[src/rtl/mem_arb_pkg.sv]
// mem_arb_pkg: state encoding and default widths for the dcache/icache memory arbiter.
package mem_arb_pkg;
  localparam int ADDR_W_DEF = 32;
  localparam int LINE_W_DEF = 256;
  typedef enum logic [1:0] {
    STATE_IDLE   = 2'd0,
    STATE_GRANT0 = 2'd1,
    STATE_GRANT1 = 2'd2,
    STATE_GAP    = 2'd3
  } state_e;
endpackage

[src/rtl/mem_arb_pick.sv]
// mem_arb_pick: two-way grant picker; fixed priority to port 0, round-robin when MEM_ARB_RR_EN is defined.
module mem_arb_pick (
  input  logic [1:0] req,
  input  logic       last,
  output logic       gnt
);
`ifdef MEM_ARB_RR_EN
  assign gnt = (req[0] & req[1]) ? ~last : req[1];
`else
  // with no request the result is unused; it echoes the pointer
  assign gnt = req[0] ? 1'b0 : (req[1] | last);
`endif
endmodule

[src/rtl/mem_arbiter.sv]
// mem_arbiter: shares one line-wide memory port between dcache (port 0) and icache (port 1).
// Grant held until mem ack, then a one-cycle gap; MEM_ARB_RR_EN selects round-robin arbitration.
module mem_arbiter
  import mem_arb_pkg::*;
#(
  parameter int ADDR_W = ADDR_W_DEF,
  parameter int LINE_W = LINE_W_DEF
) (
  input  logic              clk_i,
  input  logic              rst_i,
  input  logic              c0_enable_i,
  input  logic              c0_write_i,
  input  logic [ADDR_W-1:0] c0_addr_i,
  input  logic [LINE_W-1:0] c0_data_i,
  output logic [LINE_W-1:0] c0_data_o,
  output logic              c0_ack_o,
  input  logic              c1_enable_i,
  input  logic              c1_write_i,
  input  logic [ADDR_W-1:0] c1_addr_i,
  input  logic [LINE_W-1:0] c1_data_i,
  output logic [LINE_W-1:0] c1_data_o,
  output logic              c1_ack_o,
  output logic              mem_enable_o,
  output logic              mem_write_o,
  output logic [ADDR_W-1:0] mem_addr_o,
  output logic [LINE_W-1:0] mem_data_o,
  input  logic [LINE_W-1:0] mem_data_i,
  input  logic              mem_ack_i,
  output logic              busy_o
);
  state_e state;
  logic   last;
  logic   pick;
  mem_arb_pick u_pick (
    .req ({c1_enable_i, c0_enable_i}),
    .last(last),
    .gnt (pick)
  );
  always_ff @(posedge clk_i) begin
    if (rst_i) begin
      state        <= STATE_IDLE;
      last         <= 1'b1;
      mem_enable_o <= 1'b0;
      mem_write_o  <= 1'b0;
      mem_addr_o   <= '0;
      mem_data_o   <= '0;
    end else begin
      case (state)
        STATE_IDLE: if (c0_enable_i | c1_enable_i) begin
          state        <= pick ? STATE_GRANT1 : STATE_GRANT0;
          mem_enable_o <= 1'b1;
          mem_write_o  <= pick ? c1_write_i : c0_write_i;
          mem_addr_o   <= pick ? c1_addr_i : c0_addr_i;
          mem_data_o   <= pick ? c1_data_i : c0_data_i;
        end
        STATE_GRANT0, STATE_GRANT1: if (mem_ack_i) begin
          state        <= STATE_GAP;
          mem_enable_o <= 1'b0;
          mem_write_o  <= 1'b0;
          last         <= (state == STATE_GRANT1);
        end
        STATE_GAP: state <= STATE_IDLE;
        default: state <= STATE_IDLE;
      endcase
    end
  end
  assign c0_ack_o  = (state == STATE_GRANT0) & mem_ack_i;
  assign c1_ack_o  = (state == STATE_GRANT1) & mem_ack_i;
  assign c0_data_o = c0_ack_o ? mem_data_i : '0;
  assign c1_data_o = c1_ack_o ? mem_data_i : '0;
  assign busy_o    = (state != STATE_IDLE);
endmodule

[config.mk]
export PLATFORM = ihp-sg13g2
export DESIGN_NAME = mem_arbiter
export DESIGN_NICKNAME = d
export VERILOG_FILES = /design/src/rtl/mem_arb_pkg.sv /design/src/rtl/mem_arb_pick.sv /design/src/rtl/mem_arbiter.sv
export SDC_FILE = /design/constraint.sdc
export NUM_CORES = 1
export LEC_CHECK = 0
export CORE_AREA = 20 20 537 540
export DETAILED_ROUTE_END_ITERATION = 12
export DIE_AREA = 0 0 557 560
export DONT_BUFFER_PORTS = 1
export GPL_TIMING_DRIVEN = 0
export PLACE_DENSITY = 0.3
export SLEW_MARGIN = 25
export SYNTH_ARGS = -nofsm -noshare
export SYNTH_HDL_FRONTEND = slang
export SYNTH_SLANG_ARGS = --single-unit
[constraint.sdc]
create_clock -name clk_i -period 1.25 [get_ports clk_i]
set_input_delay 0.1875 -clock clk_i [delete_from_list [all_inputs] [get_ports clk_i]]
set_output_delay 0.1875 -clock clk_i [all_outputs]
set_load 0.005 [all_outputs]
==> metrics.log, run 1 <==
[metrics] CP Launch Point: state[0]
[metrics] combinational group share of total power: 25.5%
[metrics] clock tree skew after final layout: 0.01633 ns
[metrics] result of the run: finished, violations left
[metrics] floorplan die height: 560 microns
[metrics] clock-pin slew reported for the worst setup and hold paths after clock tree synthesis: 0.03 ns
[metrics] htree depth: 3
[metrics] DR WL Metal3: 141,700 microns
[metrics] transition time of the tightest slew-check pin: ~0.46 ns
[metrics] data arrival time of the worst path: 1.68 ns
[metrics] unrepaired setup endpoints after global routing: true
[metrics] die outline area: 311,900 sq um
[metrics] Final #Nets: roughly 4,500
[metrics] total power divided by cell area: about 560 nW/um^2
[metrics] Well Taps: 0
[metrics] Net Switching: between 8 and 9 mW
[metrics] vias after detailed routing: between 20,000 and 30,000
[metrics] total leakage power: 13,370 nW
[metrics] Sw Ratio: 25.95%
[metrics] Wirelength per Cell: approximately 80 microns
[metrics] DR iter-0 viols: 2,354
[metrics] number of clock sinks seen by CTS: 293
[metrics] Critical Setup Path Class: flop to flop
[metrics] number of buffers created by CTS: 46
[metrics] initial antenna violation count: 68
[metrics] pins over their fanout limit: 0
[metrics] worst-case hold slack: roughly 0.09 ns
[metrics] max-slew violation count: 0
[metrics] buffer levels on the longest clock path: 3
[metrics] maximum fanout count along the critical path: 8
[metrics] drt first pass iters: 5
[metrics] Worst Min Path Start: c1_write_i
[metrics] WL final: 306,500 microns
[metrics] Synth Cell Area: about 38,000 sq um
[metrics] wire length of the first global-routing pass: 370,700 microns
[metrics] pin count of the biggest net entering global routing: 9
[metrics] Die Width: between 500 and 600 microns
[metrics] site row count: 136
[metrics] share of cells above drive strength 1: 20.75%
[metrics] share of the clock period used by the worst path after layout: 122.6%
[metrics] CP Launch Type: flop
[metrics] timing-limited maximum frequency: 652.7 MHz
[metrics] initial standard-cell utilization of the core: 14.46%
[metrics] count of yosys warnings during synthesis: 1
[metrics] number of instances in the synthesized netlist: 2,631
[metrics] Util after Layout: 22.33%
[metrics] all-layer global routing usage: between 10% and 20%
[metrics] slack of the worst reg-to-reg path: -0.28 ns
[metrics] cell-internal power: 24.60 mW
[metrics] TritonCTS clock tree: done
[metrics] flip-flop and latch count after synthesis: 293
[metrics] antenna viol nets, final: 0
[metrics] worst setup slack after layout: -0.2821 ns
[metrics] Boundary Pins: 1,644
[metrics] Final Instance Count excl. Fillers: 3,788
[metrics] vias in the first global route: ~26,000
[metrics] root buffer cell: sg13g2_buf_16
[metrics] Crit path required time: 1.40 ns
[metrics] number of failing hold endpoints at the final stage: 0
[metrics] filler cell count: 18,770
[metrics] worst skew pair latency: 0.31 ns
[metrics] routed via count divided by cell count: 7.072
[metrics] clock share of power: 28.3%
[metrics] number of setup violations in the final report: 794
[metrics] r2r startpoint: state[0]
[metrics] sequential element share of the synthesized area: a little under two fifths
[metrics] port bufs: 0
[metrics] grt total ovfl: 0
[metrics] flip-flop and latch area: 14,360 sq um
[metrics] Seq pwr share: 46.2%
[metrics] sort of element at the end of the critical path: flop
[metrics] amount of wire on Metal4 after detailed routing: 17,860 microns
[metrics] Tot Pwr: 33.23 mW
[metrics] unique cell type count in the Yosys netlist: 22
[metrics] multi-input gate area in the final layout: 18,850 sq um
[metrics] clock period minus final worst setup slack: 1.532 ns
[metrics] DRC violation count after routing: 0
[metrics] worst relative slew slack: between 80 and 90%
[metrics] placed cell areas: approximately 43,000 sq um
[metrics] placed cell count: 3,263
[metrics] Post-Syn Area per Cell: 14.59 sq um
[metrics] core footprint: 265,500 sq um
[metrics] wire length the detailed router placed on Metal2: 140,700 microns
[metrics] violated checks: setup timing
[metrics] Design Area, Final: a little under 60,000 sq um
[metrics] worst hold path class: primary input to flop
[metrics] DP Wirelength: approximately 270,000 microns
[metrics] Layout area overhead: 54.46%
[metrics] final RePlAce weighted congestion: 0.8654
[metrics] Placement Setup Slack: -1.559 ns
[metrics] Setup TNS: -122.63 ns
[metrics] Max IR drop VDD: 9.937 mV
[metrics] max_cap viols: 0
[layer usage]
metal	vias up	part of all wire, %	GRT usage, %
Metal4	246	5.8	2.069
Metal2	13490	46	25.75
Metal5	-	2.0	0.6880
Metal3	1409	46	20.46
Metal1	11650	-	-
[power groups by stage]
stage / combinational (mW) / sequential [mW] / clock [mW]
after global placement: 4.66 / 15.6 / 0
after floorplan: 3.17 / 14.6 / 0
after detailed placement: 5.05 / 15.6 / 0
after CTS: 7.84 / 15.5 / 9.52
after global routing: 8.99 / 15.5 / 9.94
final: 8.46 / 15.4 / 9.41
[path summary, 6_finish.rpt]
| kind | to | depth (start not counted) |
|---|---|---|
| setup / recovery | mem_data_o[163] | 13 |
| hold / removal | mem_write_o | 3 |
| setup reg to reg | mem_data_o[163] | 13 |
| hold reg to reg | mem_data_o[177] | 2 |
[cell usage in the layout (no fill, tap or decap)]
master	synthesis	routed
sg13g2_and2_1	512	312
sg13g2_nor2_1	3	2
sg13g2_nand2b_1	1	1
sg13g2_buf_4	34	51
sg13g2_dfrbpq_1	293	291
sg13g2_a21o_1	2	2
sg13g2_dfrbpq_2	0	2
sg13g2_inv_1	292	293
sg13g2_dlygate4sd3_1	0	287
sg13g2_o21ai_1	292	292
sg13g2_nor2b_1	289	289
sg13g2_a21oi_1	3	3
sg13g2_and2_2	0	200
sg13g2_or2_1	3	3
sg13g2_buf_1	77	282
sg13g2_nand3b_1	4	4
sg13g2_tiehi	1	293
sg13g2_or3_1	1	1
sg13g2_buf_16	1	228
sg13g2_nor2_2	0	1
sg13g2_buf_2	197	181
sg13g2_nand2_1	2	2
sg13g2_xnor2_1	1	1
sg13g2_antennanp	0	86
sg13g2_a221oi_1	576	576
sg13g2_inv_2	2	1
sg13g2_buf_8	45	102
sg13g2_inv_8	0	2
[cell usage after synthesis]
library cell,n,area (sq um)
sg13g2_xnor2_1,1,14.52
sg13g2_o21ai_1,292,2649
sg13g2_buf_16,1,45.36
sg13g2_inv_2,2,14.52
sg13g2_or3_1,1,12.70
sg13g2_buf_4,34,493.5
sg13g2_dfrbpq_1,293,14350
sg13g2_nand3b_1,4,50.80
sg13g2_nor2b_1,289,2622
sg13g2_buf_1,77,558.8
sg13g2_tiehi,1,7.258
sg13g2_a21o_1,2,25.40
sg13g2_nand2_1,2,14.52
sg13g2_nand2b_1,1,9.072
sg13g2_a221oi_1,576,8361
sg13g2_inv_1,292,1589
sg13g2_buf_2,197,1787
sg13g2_buf_8,45,1061
sg13g2_nor2_1,3,21.77
sg13g2_and2_1,512,4645
sg13g2_or2_1,3,27.22
sg13g2_a21oi_1,3,27.22
[kinds of logic (layout without fill, tap and decap cells)]
logic type                after synthesis  after routing  synth area share (%)
buffers and inverters                 648           1427                 14.46
other                                   1            379               0.01890
and+or+nand+nor                       815            815                 19.28
DFF                                   293            293                 37.39
xor gates and xnor gates                1              1               0.03781
AOI/OAI and AO/OA                     873            873                 28.82
[critical path, stage by stage (launching register included)]
cell	delay (ns)
sg13g2_dfrbpq_2	0.19
sg13g2_buf_4	0.08
sg13g2_buf_8	0.07
sg13g2_or2_1	0.12
sg13g2_or2_1	0.12
sg13g2_buf_8	0.09
sg13g2_buf_16	0.09
sg13g2_buf_16	0.08
sg13g2_buf_16	0.09
sg13g2_buf_16	0.08
sg13g2_buf_16	0.07
sg13g2_buf_16	0.07
sg13g2_buf_16	0.07
sg13g2_a221oi_1	0.15
[registers in the layout (all words and copies together), names as in the netlist]
register / count
last: 1
mem_addr_o: 32
mem_data_o: 256
mem_enable_o: 1
mem_write_o: 1
state: 2
[cell type report]
cell class	instances	area share [%]
Clock inverter	2	0.02142
Sequential cell	293	24.21
Tie cell	293	3.586
Buffer	347	10.57
Inverter	294	2.741
Timing Repair Buffer	735	22.55
Antenna cell	86	0.7894
Multi-Input combinational cell	1689	31.78
Clock buffer	49	3.748
[what timing repair did]
action,in CTS,in global routing
gates resized for setup,747,231
pin swaps,361,184
setup buffers,69,40
setup endpoints to repair,807,806
hold buffers,287,0
hold endpoints to repair,287,0
(Power assumes the default switching activity.)
==> inputs of run 2 (changes only) <==
--- a/config.mk
+++ b/config.mk
@@ -5,6 +5,8 @@
 export SDC_FILE = /design/constraint.sdc
 export NUM_CORES = 1
 export LEC_CHECK = 0
+export ABC_AREA = 1
+export CAP_MARGIN = 20
 export CORE_AREA = 20 20 537 540
 export DETAILED_ROUTE_END_ITERATION = 12
 export DIE_AREA = 0 0 557 560
==> run 2 against run 1 <==
Effect of this change:
- the run still ends with setup timing unresolved
- fmax is 4.3% lower
- highest routed layer unchanged
- combinational power is 48% higher
- cell count is 6.4% lower
- flip-flop and latch count stayed put
==> metrics.log, run 2 <==
[metrics] result of the run: finished, violations left
[metrics] violated checks: setup timing
[metrics] drt first pass iters: 5
[metrics] Final #Nets: roughly 4,400
[metrics] placed cell areas: 42,280 sq um
[metrics] DP Wirelength: around 240,000 microns
[metrics] most frequent cells after synthesis: sg13g2_nor2b_1 (578), sg13g2_nor2_1 (513), sg13g2_nor3_2 (298), sg13g2_dfrbpq_1 (293), sg13g2_a21oi_1 (291)
[metrics] worst relative slew slack: 84.25%
[metrics] slack of the worst reg-to-reg path: -0.35 ns
[metrics] Primary FF master, synth: sg13g2_dfrbpq_1
[metrics] total leakage power: 13,660 nW
[metrics] port bufs: 0
[metrics] Design Area, Final: 51,440 sq um
[metrics] routed via count divided by cell count: 6.444
[metrics] site row count: 136
[metrics] DRC violation count after routing: 0
[metrics] cell chain of the critical path: inv_2, buf_1, buf_1, buf_1, buf_1, buf_1, buf_1, buf_1, buf_2, buf_2, buf_2, buf_2, buf_2, buf_2, buf_2, buf_2, buf_2, nand3_1, a21oi_1
[metrics] vias in the first global route: 23,360
[metrics] sort of element at the end of the critical path: flop
[metrics] TritonCTS clock tree: done
[metrics] pins over their fanout limit: 0
[metrics] reg2reg end: state[1]
[metrics] register bank with the most flops: mem_data_o
[metrics] cell mode on critical path: sg13g2_buf_2
[metrics] wire length of the first global-routing pass: 324,000 microns
[metrics] WL final: roughly 270,000 microns
[metrics] Critical Setup Path Class: flop to flop
[metrics] final RePlAce weighted congestion: 0.8416
[metrics] most common cell after layout, fill and taps aside: sg13g2_nor2b_1
[metrics] core footprint: between 200,000 and 300,000 sq um
[metrics] Wirelength per Cell: 75.54 microns
[metrics] unrepaired setup endpoints after global routing: true
[metrics] vias after detailed routing: 22,840
[metrics] Sw Ratio: a little under a third
[metrics] Net Switching: between 10 and 15 mW
[metrics] Die Width: 557 microns
[metrics] worst skew pair latency: between 0.3 and 0.4 ns
[metrics] Seq pwr share: 44.3%
[metrics] unique cell type count in the Yosys netlist: 20
[metrics] Max IR drop VDD: 11.36 mV
[metrics] pin count of the biggest net entering global routing: 11
[metrics] max_cap viols: 0
[metrics] root buffer cell: sg13g2_buf_16
[metrics] max FFs per register: 256
[metrics] Synth Cell Area: 38,380 sq um
[metrics] portion of synthesized cell area occupied by the leading cell type: between 30% and 40%
[metrics] number of failing hold endpoints at the final stage: 0
[metrics] CP Launch Type: flop
[metrics] most frequent cells in the layout: sg13g2_nor2b_1 (574), sg13g2_nor2_2 (313), sg13g2_nor3_2 (301)
[metrics] floorplan die height: 560 microns
[metrics] most frequent cell after synthesis: sg13g2_nor2b_1
[metrics] transition time of the tightest slew-check pin: 0.3949 ns
[metrics] cell-internal power: 26.77 mW
[metrics] total power divided by cell area: about 760 nW/um^2
[metrics] flip-flop and latch count after synthesis: between 200 and 300
[metrics] clock-pin slew reported for the worst setup and hold paths after clock tree synthesis: 0.03 ns
[metrics] count of yosys warnings during synthesis: 1
[metrics] Well Taps: 0
[metrics] Worst Hold Endpoint: mem_addr_o[7]
[metrics] clock share of power: approximately a quarter
[metrics] max-slew violation count: 0
[metrics] Setup TNS: -133.47 ns
[metrics] number of instances in the synthesized netlist: roughly 2,800
[metrics] Post-Syn Area per Cell: ~14 sq um
[metrics] worst reg2reg path depth: 19
[metrics] all-layer global routing usage: 10.58%
[metrics] number of clock sinks seen by CTS: 293
[metrics] die outline area: 311,900 sq um
[metrics] worst setup slack after layout: -0.3514 ns
[metrics] largest registers: mem_data_o (256), mem_addr_o (32), state (2)
[metrics] Boundary Pins: 1,644
[metrics] sequential element share of the synthesized area: 37.40%
[metrics] maximum fanout count along the critical path: 3
[metrics] timing-limited maximum frequency: 624.4 MHz
[metrics] clock tree skew after final layout: 0.01290 ns
[metrics] Worst Min Path Start: c1_addr_i[7]
[metrics] antenna viol nets, final: 0
[metrics] r2r startpoint: state[0]
[metrics] number of setup violations in the final report: 779
[metrics] Critical-path top delay cell: sg13g2_dfrbpq_2
[metrics] buffer levels on the longest clock path: 3
[metrics] filler cell count: 19,130
[metrics] clock period minus final worst setup slack: 1.601 ns
[metrics] DR iter-0 viols: 1,644
[metrics] initial standard-cell utilization of the core: approximately 14%
[metrics] combinational group share of total power: 32.1%
[metrics] number of buffers created by CTS: 46
[metrics] share of cells above drive strength 1: approximately 30%
[metrics] hold depth: 3
[metrics] grt total ovfl: 0
[metrics] Final Instance Count excl. Fillers: 3,544
[metrics] worst hold path class: primary input to flop
[metrics] Crit path required time: 1.42 ns
[metrics] library cell with the largest summed area after synthesis: sg13g2_dfrbpq_1
[metrics] share of the clock period used by the worst path after layout: 128.1%
[metrics] data arrival time of the worst path: 1.77 ns
[metrics] largest cells by area after synthesis: sg13g2_dfrbpq_1 (37%), sg13g2_nor2b_1 (14%), sg13g2_nor3_2 (13%)
[metrics] initial antenna violation count: 17
[metrics] placed cell count: 3,335
[metrics] Critical Path Max Stage Delay: about 0.19 ns
[metrics] Layout area overhead: 34.04%
[metrics] htree depth: 3
==> run 2: cell types whose count changed in the layout (fill, tap and decap cells not counted), sizes merged, moves of 209 or more <==
cell	previous run	this run
a21oi	3	291
a221oi	576	0
and2	512	0
buf	844	626
dlygate4sd3	287	78
nor2	3	517
nor2b	289	578
nor3	0	578
o21ai	292	1
==> run 2: worst max path at each step <==
stage | to | startpoint | slack, ns
2_1_floorplan | mem_data_o[232] | state[1] | 0.28
3_3_place_gp | mem_write_o | state[1] | -0.44
3_5_place_dp | mem_addr_o[29] | c1_enable_i | -1.29
4_1_cts | c0_data_o[219] | state[1] | -0.43
5_1_grt | c0_data_o[225] | state[0] | -0.50
6_report | state[1] | state[0] | -0.35
==> run 2: per-stage QoR <==
step | utilization [%] | power [mW] | setup slack [ns] | hold slack (ns)
floorplan | - | 22.49 | 0.2776 | 0.2779
global placement | 15.25 | 27.19 | -0.4359 | 0.3096
detailed placement | 15.93 | 27.79 | -1.290 | 0.3147
CTS | 18.48 | 38.42 | -0.4314 | 0.00003647
global route | 19.37 | 40.82 | -0.4959 | 0.001804
finish | 19.38 | 38.96 | -0.3514 | 0.08888
==> run 2: power groups by stage <==
| stage | logic [mW] | registers (mW) | clock network (mW) |
|---|---|---|---|
| after global routing | 13.5 | 17.6 | 9.72 |
| after floorplan | 6.50 | 16.0 | 0 |
| after CTS | 11.7 | 17.5 | 9.32 |
| after detailed placement | 10.2 | 17.5 | 0 |
| final | 12.5 | 17.3 | 9.16 |
| after global placement | 9.65 | 17.5 | 0 |
==> run 2: layer usage <==
layer	track usage [%]	up-vias	wire length [microns]
Metal5	0	-	338
Metal4	2.241	54	17950
Metal3	16.06	926	112600
Metal2	25.11	11490	136800
Metal1	-	10370	-
==> run 2: cell families (layout without fill, tap and decap cells) <==
| kind of cell | count (synthesis) | count (layout) | share of synthesized area (%) |
|---|---|---|---|
| buf+inv | 520 | 971 | 12.48 |
| simple gates | 1691 | 1691 | 43.20 |
| other cells | 1 | 297 | 0.01891 |
| compound gates | 292 | 292 | 6.902 |
| flops | 293 | 293 | 37.40 |
==> run 2: timing repair <==
item | in CTS | in global routing
hold buffers | 76 | 2
endpoints found under the hold margin | 62 | 2
setup buffers | 56 | 28
resized for setup | 478 | 311
endpoints found under the setup margin | 802 | 789
pin swaps | 44 | 64
==> run 2: layout make-up <==
class                   count  area, sq um  area share, %
tie cells                 293         2126          4.134
clock inverters             2        12.70        0.02469
repair buffers            406         6554          12.74
plain buffers             249         4306          8.369
diodes                      4        21.77        0.04232
clock buffers              49         2223          4.321
inverters                 265         1453          2.825
flip-flops and latches    293        14360          27.91
multi-input cells        1983        20390          39.63
==> run 2: worst max-delay path, delay by kind of cell (launching register included) <==
family	cells	cell delay, ns
compound gates	1	0.08
buf+inv	17	1.13
flops	1	0.19
simple gates	1	0.07
==> inputs of run 3 (changes only) <==
--- a/config.mk
+++ b/config.mk
@@ -7,9 +7,9 @@
 export LEC_CHECK = 0
 export ABC_AREA = 1
 export CAP_MARGIN = 20
-export CORE_AREA = 20 20 537 540
+export CORE_AREA = 22 22 539 542
 export DETAILED_ROUTE_END_ITERATION = 12
-export DIE_AREA = 0 0 557 560
+export DIE_AREA = 0 0 561 564
 export DONT_BUFFER_PORTS = 1
 export GPL_TIMING_DRIVEN = 0
 export PLACE_DENSITY = 0.3
==> run 3 against run 2 <==
Effect of this change:
- the run still ends with setup timing unresolved
- sequential share of layout area down 0.73 points
- first-iteration DRC count increased by 25%
- design area rose by 2.7%
- via count grew 3.2%
- critical path depth is 7 lower
- total power about the same
- combinational power is essentially flat
- core utilization up 0.38 points
- flip-flop and latch count unchanged
- non-clock buffer count up 132
==> metrics.log, run 3 (synthesized netlist as in run 2, its figures left out) <==
[metrics] total power divided by cell area: 737.8 nW/um^2
[metrics] reg2reg end: mem_data_o[156]
[metrics] transition time of the tightest slew-check pin: 0.4061 ns
[metrics] all-layer global routing usage: 10.66%
[metrics] initial standard-cell utilization of the core: 14.35%
[metrics] worst hold path class: primary input to flop
[metrics] register bank with the most flops: mem_data_o
[metrics] share of cells above drive strength 1: around 28%
[metrics] r2r startpoint: state[0]
[metrics] maximum fanout count along the critical path: 8
[metrics] sort of element at the end of the critical path: flop
[metrics] routed via count divided by cell count: 6.410
[metrics] unrepaired setup endpoints after global routing: true
[metrics] most common cell after layout, fill and taps aside: sg13g2_nor2b_1
[metrics] floorplan die height: around 560 microns
[metrics] number of setup violations in the final report: 796
[metrics] Design Area, Final: 52,830 sq um
[metrics] amount of wire on Metal4 after detailed routing: about 19,000 microns
[metrics] TritonCTS clock tree: done
[metrics] Max IR drop VDD: 9.029 mV
[metrics] htree depth: 3
[metrics] max_cap viols: 0
[metrics] placed cell count: 3,337
[metrics] Die Width: 561 microns
[metrics] violated checks: setup timing
[metrics] number of clock sinks seen by CTS: 293
[metrics] highest routing layer actually used: Metal5
[metrics] number of buffers created by CTS: 46
[metrics] die outline area: ~320,000 sq um
[metrics] worst setup slack after layout: -0.4398 ns
[metrics] Crit path required time: 1.42 ns
[metrics] WL final: 274,300 microns
[metrics] worst skew pair latency: 0.32 ns
[metrics] port bufs: 0
[metrics] clock period minus final worst setup slack: 1.690 ns
[metrics] Well Taps: 0
[metrics] Wirelength per Cell: 74.60 microns
[metrics] placed cell areas: 42,300 sq um
[metrics] clock-pin slew reported for the worst setup and hold paths after clock tree synthesis: 0.03 ns
[metrics] core footprint: 267,500 sq um
[metrics] timing-limited maximum frequency: 591.8 MHz
[metrics] Worst Min Path Start: c1_addr_i[27]
[metrics] hold depth: 3
[metrics] DRC violation count after routing: 0
[metrics] Placement Setup Slack: -1.386 ns
[metrics] site row count: 137
[metrics] Layout area overhead: 37.65%
[metrics] share of the clock period used by the worst path after layout: 135.2%
[metrics] wire length of the first global-routing pass: 328,900 microns
[metrics] total leakage power: 13,730 nW
[metrics] worst-case hold slack: 0.09750 ns
[metrics] DP Wirelength: 248,700 microns
[metrics] final RePlAce weighted congestion: around 0.8
[metrics] DR WL Metal3: 117,000 microns
[metrics] max FFs per register: 256
[metrics] pin count of the biggest net entering global routing: 9
[metrics] Final Instance Count excl. Fillers: 3,677
[metrics] largest registers: mem_data_o (256), mem_addr_o (32), state (2)
[metrics] root buffer cell: sg13g2_buf_16
[metrics] wire length the detailed router placed on Metal2: 137,100 microns
[metrics] Critical Setup Path Class: flop to flop
[metrics] Worst Hold Endpoint: mem_addr_o[27]
[metrics] pins over their fanout limit: 0
[metrics] max-slew violation count: 0
[metrics] vias in the first global route: between 20,000 and 25,000
[metrics] data arrival time of the worst path: 1.86 ns
[metrics] grt total ovfl: 0
[metrics] drt first pass iters: 5
[metrics] result of the run: finished, violations left
[metrics] Setup TNS: -192.85 ns
[metrics] worst reg2reg path depth: 12
[metrics] buffer levels on the longest clock path: 3
[metrics] antenna viol nets, final: 0
[metrics] clock tree skew after final layout: 0.02630 ns
[metrics] DR iter-0 viols: 2,061
[metrics] Final #Nets: 4,508
[metrics] initial antenna violation count: 24
[metrics] slack of the worst reg-to-reg path: -0.44 ns
[metrics] CP Launch Type: flop
[metrics] Boundary Pins: around 1,600
[metrics] worst relative slew slack: 83.81%
[metrics] vias after detailed routing: between 20,000 and 25,000
[metrics] most frequent cells in the layout: sg13g2_nor2b_1 (578), sg13g2_nor2_2 (314), sg13g2_nor3_2 (306)
[metrics] number of failing hold endpoints at the final stage: 0
-- run 3: report_power, final --
group          internal, mW  switching [mW]  total, mW
sequential             15.3            2.02       17.4
combinational          5.56            6.90       12.5
clock                  5.76            3.38       9.16
total                  26.7            12.3       39.0
-- run 3: metal layers --
metal / GRT usage, % / vias to the layer above
Metal1: - / 10640
Metal2: 24.80 / 11900
Metal5: 0.1047 / -
Metal3: 16.29 / 951
Metal4: 2.444 / 75
-- run 3: metrics by stage --
stage          power, mW  util (%)
5_1_grt            40.77     19.75
3_3_place_gp       27.25     15.14
6_report           38.98     19.75
3_5_place_dp       27.94     15.81
4_1_cts            37.85     17.72
2_1_floorplan      22.49         -
-- run 3: area by class of cell --
cell class | instances | area [sq um]
antenna | 6 | 32.66
buffer | 253 | 4307
clock buffer | 50 | 2246
fill | 19160 | 214600
inverter | 265 | 1452
multi-input combinational | 1983 | 20410
sequential | 293 | 14360
tie | 293 | 2126
timing repair buffer | 534 | 7894
-- run 3: what timing repair did --
item,CTS,global route
pin swaps,37,70
hold buffers,81,162
setup endpoints to repair,804,794
setup buffers,5,38
endpoints found under the hold margin,65,124
gates cloned,0,0
resized for setup,310,386
-- run 3: worst max-delay path, stage by stage (launching register included) --
cell and delay (ns):
sg13g2_dfrbpq_2 0.20, sg13g2_buf_1 0.07, sg13g2_buf_1 0.06, sg13g2_buf_2 0.07, sg13g2_nor2_2 0.06, sg13g2_buf_8 0.09, sg13g2_buf_4 0.11, sg13g2_buf_8 0.09
sg13g2_buf_2 0.19, sg13g2_buf_2 0.17, sg13g2_buf_1 0.22, sg13g2_a21oi_1 0.11, sg13g2_nor3_1 0.12
-- run 3: worst max path at each step --
stage,to,startpoint,slack [ns]
3_5_place_dp,mem_addr_o[26],c1_enable_i,-1.39
6_report,mem_data_o[156],state[0],-0.44
2_1_floorplan,mem_data_o[232],state[1],0.28
5_1_grt,c0_data_o[90],state[1],-0.60
4_1_cts,c0_data_o[90],state[1],-0.61
3_3_place_gp,c0_data_o[90],state[1],-0.42
